## config.mk

```make
export PLATFORM = asap7
export DESIGN_NAME = pipeline_sequencer_flat
export DESIGN_NICKNAME = d
export VERILOG_FILES = /design/src/rtl/pipeline_sequencer_if.sv /design/src/rtl/pipeline_sequencer.sv /design/src/flat_wrapper.sv
export SDC_FILE = /design/constraint.sdc
export NUM_CORES = 1
export LEC_CHECK = 0
export ABC_AREA = 1
export BUFFER_PORTS_ARGS = -buffer_cell BUFx2_ASAP7_75t_R
export CORE_MARGIN = 1
export CORE_UTILIZATION = 59
export CORNER = WC
export CTS_CLUSTER_DIAMETER = 10
export DETAILED_ROUTE_END_ITERATION = 8
export PLACE_DENSITY = 0.8
export SLEW_MARGIN = 20
export SYNTH_ARGS = -nofsm -noshare
export SYNTH_HDL_FRONTEND = slang
export SYNTH_SLANG_ARGS = --single-unit
```

## constraint.sdc

```tcl
# times in ps, capacitances in fF
create_clock -name CLK -period 542 [get_ports CLK]
set_input_delay 108.4 -clock CLK [delete_from_list [all_inputs] [get_ports CLK]]
set_output_delay 108.4 -clock CLK [all_outputs]
set_load 1 [all_outputs]
```

## src/rtl/pipeline_sequencer_if.sv

```systemverilog
// Shared types and the sequencer's bus to the rest of the datapath.
//   cpu_types_pkg : word_t counter width and PC source encodings.
//   pipeline_sequencer_if : status inputs (cache hits, hazard, branch/jump,
//     halt) and control outputs (PC/latch enables and flushes, fetch request,
//     halted flag, performance counters).
//   master modport: the sequencer.  slave modport: the datapath side.
package cpu_types_pkg;
   localparam int unsigned WORD_W  = 32;
   localparam int unsigned PCSEL_W = 2;

   typedef logic [WORD_W-1:0]  word_t;
   typedef logic [PCSEL_W-1:0] pc_sel_t;

   localparam pc_sel_t PC_SEQ    = 2'b00;
   localparam pc_sel_t PC_JUMP   = 2'b01;
   localparam pc_sel_t PC_BRANCH = 2'b10;
endpackage

interface pipeline_sequencer_if;
   import cpu_types_pkg::*;

   // status from caches, hazard unit and resolution logic
   logic    ihit;
   logic    dhit;
   logic    dmem_req;
   logic    load_use;
   logic    jump_id;
   logic    branch_mem;
   logic    halt_mem;

   // pipeline control
   logic    pc_en;
   pc_sel_t pc_sel;
   logic    ifid_en;
   logic    idex_en;
   logic    exmem_en;
   logic    memwb_en;
   logic    ifid_flush;
   logic    idex_flush;
   logic    exmem_flush;
   logic    memwb_flush;
   logic    imemREN;
   logic    halted;

   // performance counters
   word_t   cycle_count;
   word_t   istall_count;
   word_t   flush_count;

   modport master (
      input  ihit, dhit, dmem_req, load_use, jump_id, branch_mem, halt_mem,
      output pc_en, pc_sel, ifid_en, idex_en, exmem_en, memwb_en,
             ifid_flush, idex_flush, exmem_flush, memwb_flush,
             imemREN, halted, cycle_count, istall_count, flush_count
   );

   modport slave (
      output ihit, dhit, dmem_req, load_use, jump_id, branch_mem, halt_mem,
      input  pc_en, pc_sel, ifid_en, idex_en, exmem_en, memwb_en,
             ifid_flush, idex_flush, exmem_flush, memwb_flush,
             imemREN, halted, cycle_count, istall_count, flush_count
   );
endinterface

```

## src/rtl/pipeline_sequencer.sv

```systemverilog
// Central stall/flush controller for the five-stage pipeline.
// Decides each cycle whether PC and the IF/ID, ID/EX, EX/MEM, MEM/WB latches
// advance, hold or bubble, selects the PC source, runs the halt drain
// (RUN -> DRAIN -> HALTED) and keeps cycle / I-stall / flush counters.
//   CLK : clock, rising edge
//   RST : synchronous active-high reset
//   seq : pipeline_sequencer_if.master (status in, control/counters out)
// Control outputs are combinational from inputs and state; halted and the
// counters are registered.
module pipeline_sequencer
   import cpu_types_pkg::*;
(
   input  logic                 CLK,
   input  logic                 RST,
   pipeline_sequencer_if.master seq
);

   typedef enum logic [1:0] {
      RUN    = 2'd0,
      DRAIN  = 2'd1,
      HALTED = 2'd2
   } state_t;

   state_t state_q;
   state_t state_d;

   logic   dstall;
   logic   istall_evt;
   logic   flush_evt;

   // data-side stall: MEM access outstanding
   assign dstall = seq.dmem_req & ~seq.dhit;

   // state register
   always_ff @(posedge CLK) begin
      if (RST) state_q <= RUN;
      else     state_q <= state_d;
   end

   // next-state logic; a halt is only accepted once the MEM access completes
   always_comb begin
      state_d = state_q;
      case (state_q)
         RUN:     if (seq.halt_mem && !dstall) state_d = DRAIN;
         DRAIN:   state_d = HALTED;
         HALTED:  state_d = HALTED;
         default: state_d = RUN;
      endcase
   end

   // output decode: strict priority in RUN, everything quiet otherwise
   always_comb begin
      seq.pc_en       = 1'b0;
      seq.pc_sel      = PC_SEQ;
      seq.ifid_en     = 1'b0;
      seq.idex_en     = 1'b0;
      seq.exmem_en    = 1'b0;
      seq.memwb_en    = 1'b0;
      seq.ifid_flush  = 1'b0;
      seq.idex_flush  = 1'b0;
      seq.exmem_flush = 1'b0;
      seq.memwb_flush = 1'b0;
      seq.imemREN     = 1'b0;
      istall_evt      = 1'b0;
      flush_evt       = 1'b0;

      if (state_q == RUN) begin
         seq.imemREN = 1'b1;
         if (dstall) begin
            // freeze everything upstream, bubble into WB
            seq.memwb_en    = 1'b1;
            seq.memwb_flush = 1'b1;
         end else if (seq.branch_mem) begin
            // squash the three younger instructions, including any jump in ID
            seq.pc_en       = 1'b1;
            seq.pc_sel      = PC_BRANCH;
            seq.ifid_en     = 1'b1;
            seq.idex_en     = 1'b1;
            seq.exmem_en    = 1'b1;
            seq.memwb_en    = 1'b1;
            seq.ifid_flush  = 1'b1;
            seq.idex_flush  = 1'b1;
            seq.exmem_flush = 1'b1;
            flush_evt       = 1'b1;
         end else if (seq.halt_mem) begin
            // let HALT retire, stop feeding younger work behind it
            seq.exmem_en    = 1'b1;
            seq.exmem_flush = 1'b1;
            seq.memwb_en    = 1'b1;
         end else if (seq.load_use) begin
            seq.idex_en     = 1'b1;
            seq.idex_flush  = 1'b1;
            seq.exmem_en    = 1'b1;
            seq.memwb_en    = 1'b1;
         end else if (seq.jump_id) begin
            // redirect wins over an I-miss; ifid_flush drops the stale fetch
            seq.pc_en       = 1'b1;
            seq.pc_sel      = PC_JUMP;
            seq.ifid_en     = 1'b1;
            seq.idex_en     = 1'b1;
            seq.exmem_en    = 1'b1;
            seq.memwb_en    = 1'b1;
            seq.ifid_flush  = 1'b1;
            flush_evt       = 1'b1;
         end else if (!seq.ihit) begin
            seq.ifid_en     = 1'b1;
            seq.ifid_flush  = 1'b1;
            seq.idex_en     = 1'b1;
            seq.exmem_en    = 1'b1;
            seq.memwb_en    = 1'b1;
            istall_evt      = 1'b1;
         end else begin
            seq.pc_en       = 1'b1;
            seq.ifid_en     = 1'b1;
            seq.idex_en     = 1'b1;
            seq.exmem_en    = 1'b1;
            seq.memwb_en    = 1'b1;
         end
      end
   end

   // halted flag: sticky once the drain cycle completes
   always_ff @(posedge CLK) begin
      if (RST)                  seq.halted <= 1'b0;
      else if (state_q == DRAIN) seq.halted <= 1'b1;
   end

   // performance counters, free-running with natural wrap
   always_ff @(posedge CLK) begin
      if (RST) begin
         seq.cycle_count  <= '0;
         seq.istall_count <= '0;
         seq.flush_count  <= '0;
      end else begin
         if (state_q != HALTED) seq.cycle_count  <= seq.cycle_count  + word_t'(1);
         if (istall_evt)        seq.istall_count <= seq.istall_count + word_t'(1);
         if (flush_evt)         seq.flush_count  <= seq.flush_count  + word_t'(1);
      end
   end

endmodule

```

## src/flat_wrapper.sv

```systemverilog
// flat-port wrapper written by rule: the top's interface ports become plain ports
module pipeline_sequencer_flat import cpu_types_pkg::*;
  (CLK, RST, seq_ihit, seq_dhit, seq_dmem_req, seq_load_use, seq_jump_id, seq_branch_mem, seq_halt_mem, seq_pc_en, seq_pc_sel, seq_ifid_en, seq_idex_en, seq_exmem_en, seq_memwb_en, seq_ifid_flush, seq_idex_flush, seq_exmem_flush, seq_memwb_flush, seq_imemREN, seq_halted, seq_cycle_count, seq_istall_count, seq_flush_count);
  pipeline_sequencer_if seq_i ();
  input  logic CLK;
  input  logic RST;
  input wire logic [$bits(seq_i.ihit)-1:0] seq_ihit;
  input wire logic [$bits(seq_i.dhit)-1:0] seq_dhit;
  input wire logic [$bits(seq_i.dmem_req)-1:0] seq_dmem_req;
  input wire logic [$bits(seq_i.load_use)-1:0] seq_load_use;
  input wire logic [$bits(seq_i.jump_id)-1:0] seq_jump_id;
  input wire logic [$bits(seq_i.branch_mem)-1:0] seq_branch_mem;
  input wire logic [$bits(seq_i.halt_mem)-1:0] seq_halt_mem;
  output wire logic [$bits(seq_i.pc_en)-1:0] seq_pc_en;
  output wire logic [$bits(seq_i.pc_sel)-1:0] seq_pc_sel;
  output wire logic [$bits(seq_i.ifid_en)-1:0] seq_ifid_en;
  output wire logic [$bits(seq_i.idex_en)-1:0] seq_idex_en;
  output wire logic [$bits(seq_i.exmem_en)-1:0] seq_exmem_en;
  output wire logic [$bits(seq_i.memwb_en)-1:0] seq_memwb_en;
  output wire logic [$bits(seq_i.ifid_flush)-1:0] seq_ifid_flush;
  output wire logic [$bits(seq_i.idex_flush)-1:0] seq_idex_flush;
  output wire logic [$bits(seq_i.exmem_flush)-1:0] seq_exmem_flush;
  output wire logic [$bits(seq_i.memwb_flush)-1:0] seq_memwb_flush;
  output wire logic [$bits(seq_i.imemREN)-1:0] seq_imemREN;
  output wire logic [$bits(seq_i.halted)-1:0] seq_halted;
  output wire logic [$bits(seq_i.cycle_count)-1:0] seq_cycle_count;
  output wire logic [$bits(seq_i.istall_count)-1:0] seq_istall_count;
  output wire logic [$bits(seq_i.flush_count)-1:0] seq_flush_count;
  assign seq_i.ihit = seq_ihit;
  assign seq_i.dhit = seq_dhit;
  assign seq_i.dmem_req = seq_dmem_req;
  assign seq_i.load_use = seq_load_use;
  assign seq_i.jump_id = seq_jump_id;
  assign seq_i.branch_mem = seq_branch_mem;
  assign seq_i.halt_mem = seq_halt_mem;
  assign seq_pc_en = seq_i.pc_en;
  assign seq_pc_sel = seq_i.pc_sel;
  assign seq_ifid_en = seq_i.ifid_en;
  assign seq_idex_en = seq_i.idex_en;
  assign seq_exmem_en = seq_i.exmem_en;
  assign seq_memwb_en = seq_i.memwb_en;
  assign seq_ifid_flush = seq_i.ifid_flush;
  assign seq_idex_flush = seq_i.idex_flush;
  assign seq_exmem_flush = seq_i.exmem_flush;
  assign seq_memwb_flush = seq_i.memwb_flush;
  assign seq_imemREN = seq_i.imemREN;
  assign seq_halted = seq_i.halted;
  assign seq_cycle_count = seq_i.cycle_count;
  assign seq_istall_count = seq_i.istall_count;
  assign seq_flush_count = seq_i.flush_count;
  pipeline_sequencer u_core (.CLK(CLK), .RST(RST), .seq(seq_i));
endmodule
```

==> impl_metrics.toml, run 1 <==
[die]
io_pins = 118
die_width_um = 15.1
die_h_um = 15.1
die_area_um2 = 227
rows = 48
initial_core_util_pct = 59.9
core_um2 = 169

[sta]
slew_violations = 0
setup_viol = 0
fin_setup_tns_ps = 0
post-route-period-util_pct = 92.6
skew_ps = 8.00
hold_viol = 0
timing.fmax_mhz = 1990
min_period_ps = 502
whs_ps = 38.3
setup_ws_ps = 39.9
worst_slew_pin_slew_ps = 194
slew_headroom_pct = 39.4
rsz0062_at_grt = "no"

[grt]
gr-total-overflow = 0
grt_pass1_vias = 6667
grtUsageTotal_pct = 10.3
grt_start_max_net_pins = 40
grt_pass1_wl_um = 3060

[synthesis]
syn_inst = 881
yosysUniqueCellTypes = 32
synth_common_cells = "197 x NOR2x1, 144 x NAND2x1, 136 x INVx1"
syn_nets = 890
synthTopCellsByArea = "DFFHQNx1 29%, NOR2x1 17%, NAND2x1 12%"
synth-seq-cells = 99
async_reset_ff_share_pct = 0
ys_seq_area_share_pct = 28.6
synth.largest_area_cell = "DFFHQNx1"
yosysMostFrequentCell = "NOR2x1"
synth.avg_cell_area_um2 = 0.115
synth_top_area_share_pct = 28.6
yosys_warnings = 1
syn_area_um2 = 101
ys_dominant_reg_cell = "DFFHQNx1"

[routing]
ant_nets = 0
wl_per_cell_um = 1.71
num_vias = 6993
vias_per_cell = 6.36
drt_pass1_iterations = 4
wl_um = 1880
drc = 0
drt_iter0_markers = 103

[worst_setup_path]
endpoint_kind = "output port"
path_buf_inv = 1
cpPeakStageDelay_ps = 92
path_cells = "AND2x4 > NAND3x1 > NOR2x1 > AO21x1 > BUFx2"
regToRegStartpoint = "u_core.seq.istall_count[0]"
start_kind = "register"
crit_path_top_delay_cell = "DFFHQNx1"
worstPathRequired_ps = 434
crit_arrival_ps = 394
reg2reg_depth = 7
timing.rr.end = "u_core.seq.istall_count[20]"
crit_family = "simple AND/OR/NAND/NOR gates"
crit_fanout = 4
critical_path_class = "reg2out"
regToRegSetupSlack_ps = 88

[clock_network]
postCtsHoldBufs = 0
cts.sink_count = 99
htreeDepth = 3
postCtsSetupBuffers = 2
clk_pin_slew_worst_paths_ps = 45
worstSkewPairLatency_ps = 100
cts_resized = 0
cts-buffers-inserted = 9
cts.root.buffer_cell = "BUFx4"
clockBufferDepth = 2
tritoncts = "built"

[place]
dp.cells = 1082
pre_cts_ws_ps = 64.3
routabilityCongestion = 0.552
placed_area_um2 = 111
dp_hpwl_um = 1520
io_buffers = 117

[layout]
fin_nets = 1008
syn_to_final_growth_pct = 12.8
diodes = 0
final_cells = 1100
drive_above_1_share_pct = 26.2
final_cell_area_um2 = 114
fin_util_pct = 67.6
fillers = 969

[worst_hold_path]
min_path_cells = 2
hold_path.startpoint = "seq_halt_mem"
hp-class = "in2reg"
holdPathEnd = "u_core.state_q[0]"

[power_and_ir_drop]
total_power_uw = 328
peakVddDrop_mv = 1.36
cellLeakagePower_nw = 1390
p_per_area_nw_per_um2 = 2880

[job]
maxCapViolCount = 0

[run_status]
status = "complete, no violations"
[worst max path at each step]
stage,slack [ps],depth (start not counted),start,end
after floorplan,66,6,seq_dhit,seq_ifid_flush
after global placement,70,9,seq_dhit,u_core.seq.flush_count[13]
after global routing,24,5,u_core.state_q[1],seq_ifid_flush
after CTS,36,5,u_core.state_q[1],seq_ifid_flush
after detailed placement,64,9,seq_dhit,u_core.seq.flush_count[10]
final,40,5,u_core.state_q[1],seq_ifid_flush
[cells in the final DEF, fill, tap and decap left out, drive strengths merged, types with 14 or more instances in the layout]
master	count
DFFHQN	99
NOR3	21
AND2	41
OAI21	48
AOI21	31
AND3	31
AO21	14
NAND3	20
OA21	21
NOR2	218
NAND2	151
BUF	141
INV	141
[registers in the layout, indices dropped and copies added, names as in the netlist]
signal                   count
u_core.seq.halted            1
u_core.state_q               2
u_core.seq.cycle_count      32
u_core.seq.istall_count     32
u_core.seq.flush_count      32
[report_power, final]
group	switching, mW	internal, mW
Clock	0.0630	0.0624
Sequential	0.00114	0.170
Combinational	0.0194	0.0105
[per-layer routing]
layer / vias to the layer above / global-route usage, % / wire length, um
M5: 0 / 3.26 / 70
M4: 83 / 2.70 / 146
M1: 2930 / - / -
M6: 0 / 0 / 0
M3: 307 / 21.2 / 936
M2: 3673 / 22.8 / 726
M7: - / 0 / 0
[worst reg2reg max path, stage by stage, from the launching register on]
cell and delay (ps):
DFFHQNx1 109, NOR2x2 42, NAND2x1 51, NOR2x1 53, NAND2x1 69, NOR3x1 51
AND2x2 45, NOR2x2 16
[cells by family after synthesis]
kind of cell           after synthesis  synth area share (%)
buffers and inverters              159                  7.98
flip-flops                          99                  28.6
AO/OA/AOI/OAI                      122                  13.8
AND/OR/NAND/NOR                    490                  47.9
XOR/XNOR                            11                  1.75
[layout make-up]
cell class              instances  area (um^2)  share of cell area (%)
well taps                      96         2.80                    2.46
inverters                     137         6.05                    5.31
clock inverters                 4        0.408                   0.358
clock buffers                  12         2.00                    1.75
repair buffers                129         9.78                    8.58
flip-flops and latches         99         28.9                    25.3
multi-input cells             623         64.1                    56.2
Note: power is estimated with default switching activity, not from simulation.
==> run 2, diff against run 1 <==
--- a/config.mk
+++ b/config.mk
@@ -8,11 +8,11 @@
 export ABC_AREA = 1
 export BUFFER_PORTS_ARGS = -buffer_cell BUFx2_ASAP7_75t_R
 export CORE_MARGIN = 1
-export CORE_UTILIZATION = 59
+export CORE_UTILIZATION = 53
 export CORNER = WC
 export CTS_CLUSTER_DIAMETER = 10
 export DETAILED_ROUTE_END_ITERATION = 8
-export PLACE_DENSITY = 0.8
+export PLACE_DENSITY = 0.76
 export SLEW_MARGIN = 20
 export SYNTH_ARGS = -nofsm -noshare
 export SYNTH_HDL_FRONTEND = slang
==> constraint.sdc (replaced) <==
# times in ps, capacitances in fF
create_clock -name CLK -period 460 [get_ports CLK]
set_input_delay 92 -clock CLK [delete_from_list [all_inputs] [get_ports CLK]]
set_output_delay 92 -clock CLK [all_outputs]
set_load 1 [all_outputs]
==> run 2 against run 1 <==
Compared with the run above: the flow now finishes with violations (setup timing); sequential cell count unchanged; total power increased by 18%; cell count increased by 1.9%; worst setup slack worse by 40 ps; die area grew 9.8%; via count grew 1.3%; register-to-register slack worse by 71 ps; critical path type unchanged; largest cell class unchanged.
==> impl_metrics.toml, run 2 (same netlist as run 1, synthesis figures left out) <==
[sta]
slew_headroom_pct = 42.2
whs_ps = 20.6
slew_violations = 0
min_period_ps = 460
setup_ws_ps = -0.170
timing.fmax_mhz = 2170
rsz0062_at_grt = "yes"
worst_slew_pin_slew_ps = 185
hold_viol = 0
skew_ps = 8.07
setup_viol = 1
post-route-period-util_pct = 100

[worst_setup_path]
crit_fanout = 3
crit_path_top_delay_cell = "DFFHQNx1"
cpPeakStageDelay_ps = 94
worstPathRequired_ps = 368
start_kind = "register"
path_cells = "AND2x4 > NAND3x2 > NOR2x1 > AO21x1 > BUFx3"
crit_arrival_ps = 368
critical_path_class = "reg2out"
endpoint_kind = "output port"

[layout]
final_cell_mix = "197 x NOR2x1, 143 x NAND2x1, 135 x INVx1"
diodes = 0
fin_nets = 1025
final_common_cell = "NOR2x1"
drive_above_1_share_pct = 27.6
final_cells = 1121
syn_to_final_growth_pct = 14.7
top_regs = "u_core.seq.cycle_count: 32 flops, u_core.seq.flush_count: 32 flops, u_core.seq.istall_count: 32 flops"

[clock_network]
cts.sink_count = 99
worstSkewPairLatency_ps = 100
clockBufferDepth = 2
cts.root.buffer_cell = "BUFx4"
htreeDepth = 3
cts-buffers-inserted = 9
tritoncts = "built"
clk_pin_slew_worst_paths_ps = 47

[grt]
grt_pass1_wl_um = 3150
grtUsageTotal_pct = 9.69
use_m2_pct = 22.3
use_m3_pct = 19.4
use_m4_pct = 3.13
gr-total-overflow = 0
grt_start_max_net_pins = 33
grt_pass1_vias = 6761
busiest_layer = "M2"

[worst_hold_path]
hp-class = "in2reg"

[routing]
wl_per_cell_um = 1.74
drc = 0
ant_nets = 0
wl_um = 1950
num_vias = 7086
vias_per_cell = 6.32
drt_iter0_markers = 103
drt_pass1_iterations = 4

[power_and_ir_drop]
p_per_area_nw_per_um2 = 3330
peakVddDrop_mv = 1.74
total_power_uw = 386
cellLeakagePower_nw = 1420

[run_status]
violations = "setup timing"
status = "finished with violations"

[die]
rows = 50
io_pins = 118
die_area_um2 = 250
core_um2 = 186
initial_core_util_pct = 54.3
die_h_um = 15.8
die_width_um = 15.8

[place]
io_buffers = 117
dp.cells = 1095
dp_hpwl_um = 1570
routabilityCongestion = 0.561
pre_cts_ws_ps = 17.2

[job]
maxCapViolCount = 0
==> run 2: final timing paths <==
check	startpoint	end	slack, ps	depth (start not counted)
worst max-delay path	u_core.state_q[0]	seq_ifid_flush	-0.2	5
worst min-delay path	seq_halt_mem	u_core.state_q[0]	21	2
worst max register to register	u_core.state_q[0]	u_core.seq.cycle_count[13]	17	10
worst min register to register	u_core.seq.flush_count[1]	u_core.seq.flush_count[1]	92	1
==> run 2: what timing repair did <==
action / 4_1_cts / 5_1_grt
gates resized for setup: 3 / 3
hold buffers: 0 / 0
setup endpoints to repair: 9 / 11
setup buffers: 10 / 1
pin swaps: 5 / 2
hold endpoints to repair: 0 / 0
==> run 2: metrics by stage <==
stage | util [%] | area [um^2] | TNS [ps]
detailed placement | 60.4 | 112 | 0
CTS | 62.2 | 116 | -5.88
finish | 62.3 | 116 | -0.170
global route | 62.3 | 116 | -46.7
global placement | 60.4 | 112 | 0
floorplan | - | 101 | 0
==> run 2: area by class of cell <==
class,instances,area (um^2)
Fill cell,1099,70.1
Multi-Input combinational cell,623,64.3
Sequential cell,99,28.9
Timing Repair Buffer,146,11.2
Inverter,137,6.05
Tap cell,100,2.92
Clock buffer,12,1.91
Clock inverter,4,0.612
==> run 2: power by group <==
group	switching (mW)	internal, mW	total (mW)
sequential	0.00132	0.201	0.202
clock	0.0737	0.0695	0.143
combinational	0.0241	0.0153	0.0405
total	0.0991	0.286	0.386
==> run 2: critical path, delay by kind of cell, from the launching register on <==
family | cells | cell delay [ps]
AOI/OAI and AO/OA | 1 | 36
buffers and inverters | 1 | 28
DFF | 1 | 94
and+or+nand+nor | 3 | 110
==> run 2: per-layer routing <==
| layer | share of wire [%] | wire (um) | vias to the layer above |
|---|---|---|---|
| M7 | 0 | 0 | - |
| M6 | 0 | 0 | 0 |
| M5 | 3.2 | 62 | 0 |
| M4 | 8.5 | 166 | 79 |
| M3 | 48 | 929 | 315 |
| M2 | 41 | 790 | 3728 |
| M1 | - | - | 2964 |
==> run 3, diff against run 2 <==
==> constraint.sdc (replaced) <==
# times in ps, capacitances in fF
create_clock -name CLK -period 460 [get_ports CLK]
set_input_delay 138 -clock CLK [delete_from_list [all_inputs] [get_ports CLK]]
set_output_delay 138 -clock CLK [all_outputs]
set_load 1 [all_outputs]
==> run 3 against run 2 <==
Compared with the run above: the flow still finishes with violations (setup timing); die area stayed put; non-clock buffer count increased by 26; critical path depth unchanged; fmax fell by 9.0%; sequential power barely moved; highest routed layer unchanged.
==> impl_metrics.toml, run 3 (same netlist as run 1, synthesis figures left out) <==
[run_status]
status = "finished with violations"
violations = "setup timing"

[power_and_ir_drop]
p_per_area_nw_per_um2 = 3140
peakVddDrop_mv = 2.00
total_power_uw = 370
cellLeakagePower_nw = 1470

[worst_setup_path]
crit_path_top_delay_cell = "DFFHQNx1"
start_kind = "register"
critical_path_class = "reg2out"
endpoint_kind = "output port"
path_cells = "AND2x4 > NAND3x2 > NOR2x1 > AO21x1 > BUFx3"
worstPathRequired_ps = 322
path_buf_inv = 1
crit_fanout = 3
cpPeakStageDelay_ps = 98
crit_family = "simple AND/OR/NAND/NOR gates"
crit_arrival_ps = 368

[die]
io_pins = 118
die_h_um = 15.8
rows = 50
die_width_um = 15.8
initial_core_util_pct = 54.3
die_area_um2 = 250
core_um2 = 186

[grt]
grt_pass1_vias = 6903
use_m3_pct = 19.7
grt_pass1_wl_um = 3140
grtUsageTotal_pct = 9.64
use_m4_pct = 2.88
gr-total-overflow = 0
busiest_layer = "M2"
grt_start_max_net_pins = 33
use_m2_pct = 22.0

[layout]
diodes = 0
final_cell_area_um2 = 118
drive_above_1_share_pct = 29.7
final_cell_mix = "197 x NOR2x1, 148 x BUFx2, 142 x NAND2x1"
syn_to_final_growth_pct = 16.6
final_cells = 1147
fin_util_pct = 63.3
top_regs = "u_core.seq.cycle_count: 32 flops, u_core.seq.flush_count: 32 flops, u_core.seq.istall_count: 32 flops"
fin_nets = 1051
final_common_cell = "NOR2x1"

[sta]
slew_violations = 0
slew_headroom_pct = 40.2
hold_viol = 0
skew_ps = 7.70
setup_viol = 8
timing.fmax_mhz = 1980
rsz0062_at_grt = "yes"
min_period_ps = 506
setup_ws_ps = -45.9
worst_slew_pin_slew_ps = 191
post-route-period-util_pct = 110

[routing]
wl_m3_um = 921
vias_per_cell = 6.25
num_vias = 7170
wl_um = 1910
drt_pass1_iterations = 3
wl_m2_um = 764
drc = 0
wl_per_cell_um = 1.66
ant_nets = 0
drt_iter0_markers = 57
m4_length_um = 159

[clock_network]
clk_pin_slew_worst_paths_ps = 46
cts.root.buffer_cell = "BUFx4"
worstSkewPairLatency_ps = 99
cts.sink_count = 99
cts-buffers-inserted = 9
clockBufferDepth = 2
htreeDepth = 3
tritoncts = "built"

[worst_hold_path]
hp-class = "in2reg"

[place]
dp.cells = 1121
dp_hpwl_um = 1560
io_buffers = 117
routabilityCongestion = 0.543
placed_area_um2 = 115

[job]
maxCapViolCount = 0
-- run 3: where the power goes --
part | switching, mW | internal (mW)
logic | 0.0246 | 0.0176
registers | 0.00134 | 0.201
clock network | 0.0717 | 0.0521
total | 0.0977 | 0.270
-- run 3: metal layers --
metal	up-vias	share of wire (%)
M7	-	0
M5	0	3.2
M6	0	0
M4	75	8.3
M3	319	48
M1	3016	-
M2	3760	40
-- run 3: final cells by class --
type	count	area (um^2)
Fill cell	1058	68.1
Multi-Input combinational cell	623	64.3
Sequential cell	99	28.9
Timing Repair Buffer	172	13.4
Inverter	137	6.23
Tap cell	100	2.92
Clock buffer	12	1.50
Clock inverter	4	0.569
-- run 3: path summary, 6_finish.rpt --
kind,start,to,slack [ps],cells past startpoint
worst max register to register,u_core.state_q[0],u_core.seq.cycle_count[13],21,10
worst min-delay path,seq_halt_mem,u_core.state_q[0],71,2
worst min register to register,u_core.seq.flush_count[1],u_core.seq.flush_count[1],92,1
worst max-delay path,u_core.state_q[1],seq_ifid_flush,-46,5
-- run 3: per-stage QoR --
step                      hold WS, ps  TNS (ps)  worst slack, ps
after floorplan                  87.8     -17.3            -17.3
after global placement           91.1      -400            -26.3
after detailed placement         92.1      -495            -29.2
after CTS                        66.1      -333            -62.6
after global routing             61.8      -399            -65.1
final                            70.5      -232            -45.9
-- run 3: timing repair --
item / in CTS / in global routing
resized for setup: 7 / 2
pin swaps: 3 / 0
endpoints found under the setup margin: 10 / 12
setup buffers: 8 / 2
hold buffers: 0 / 0
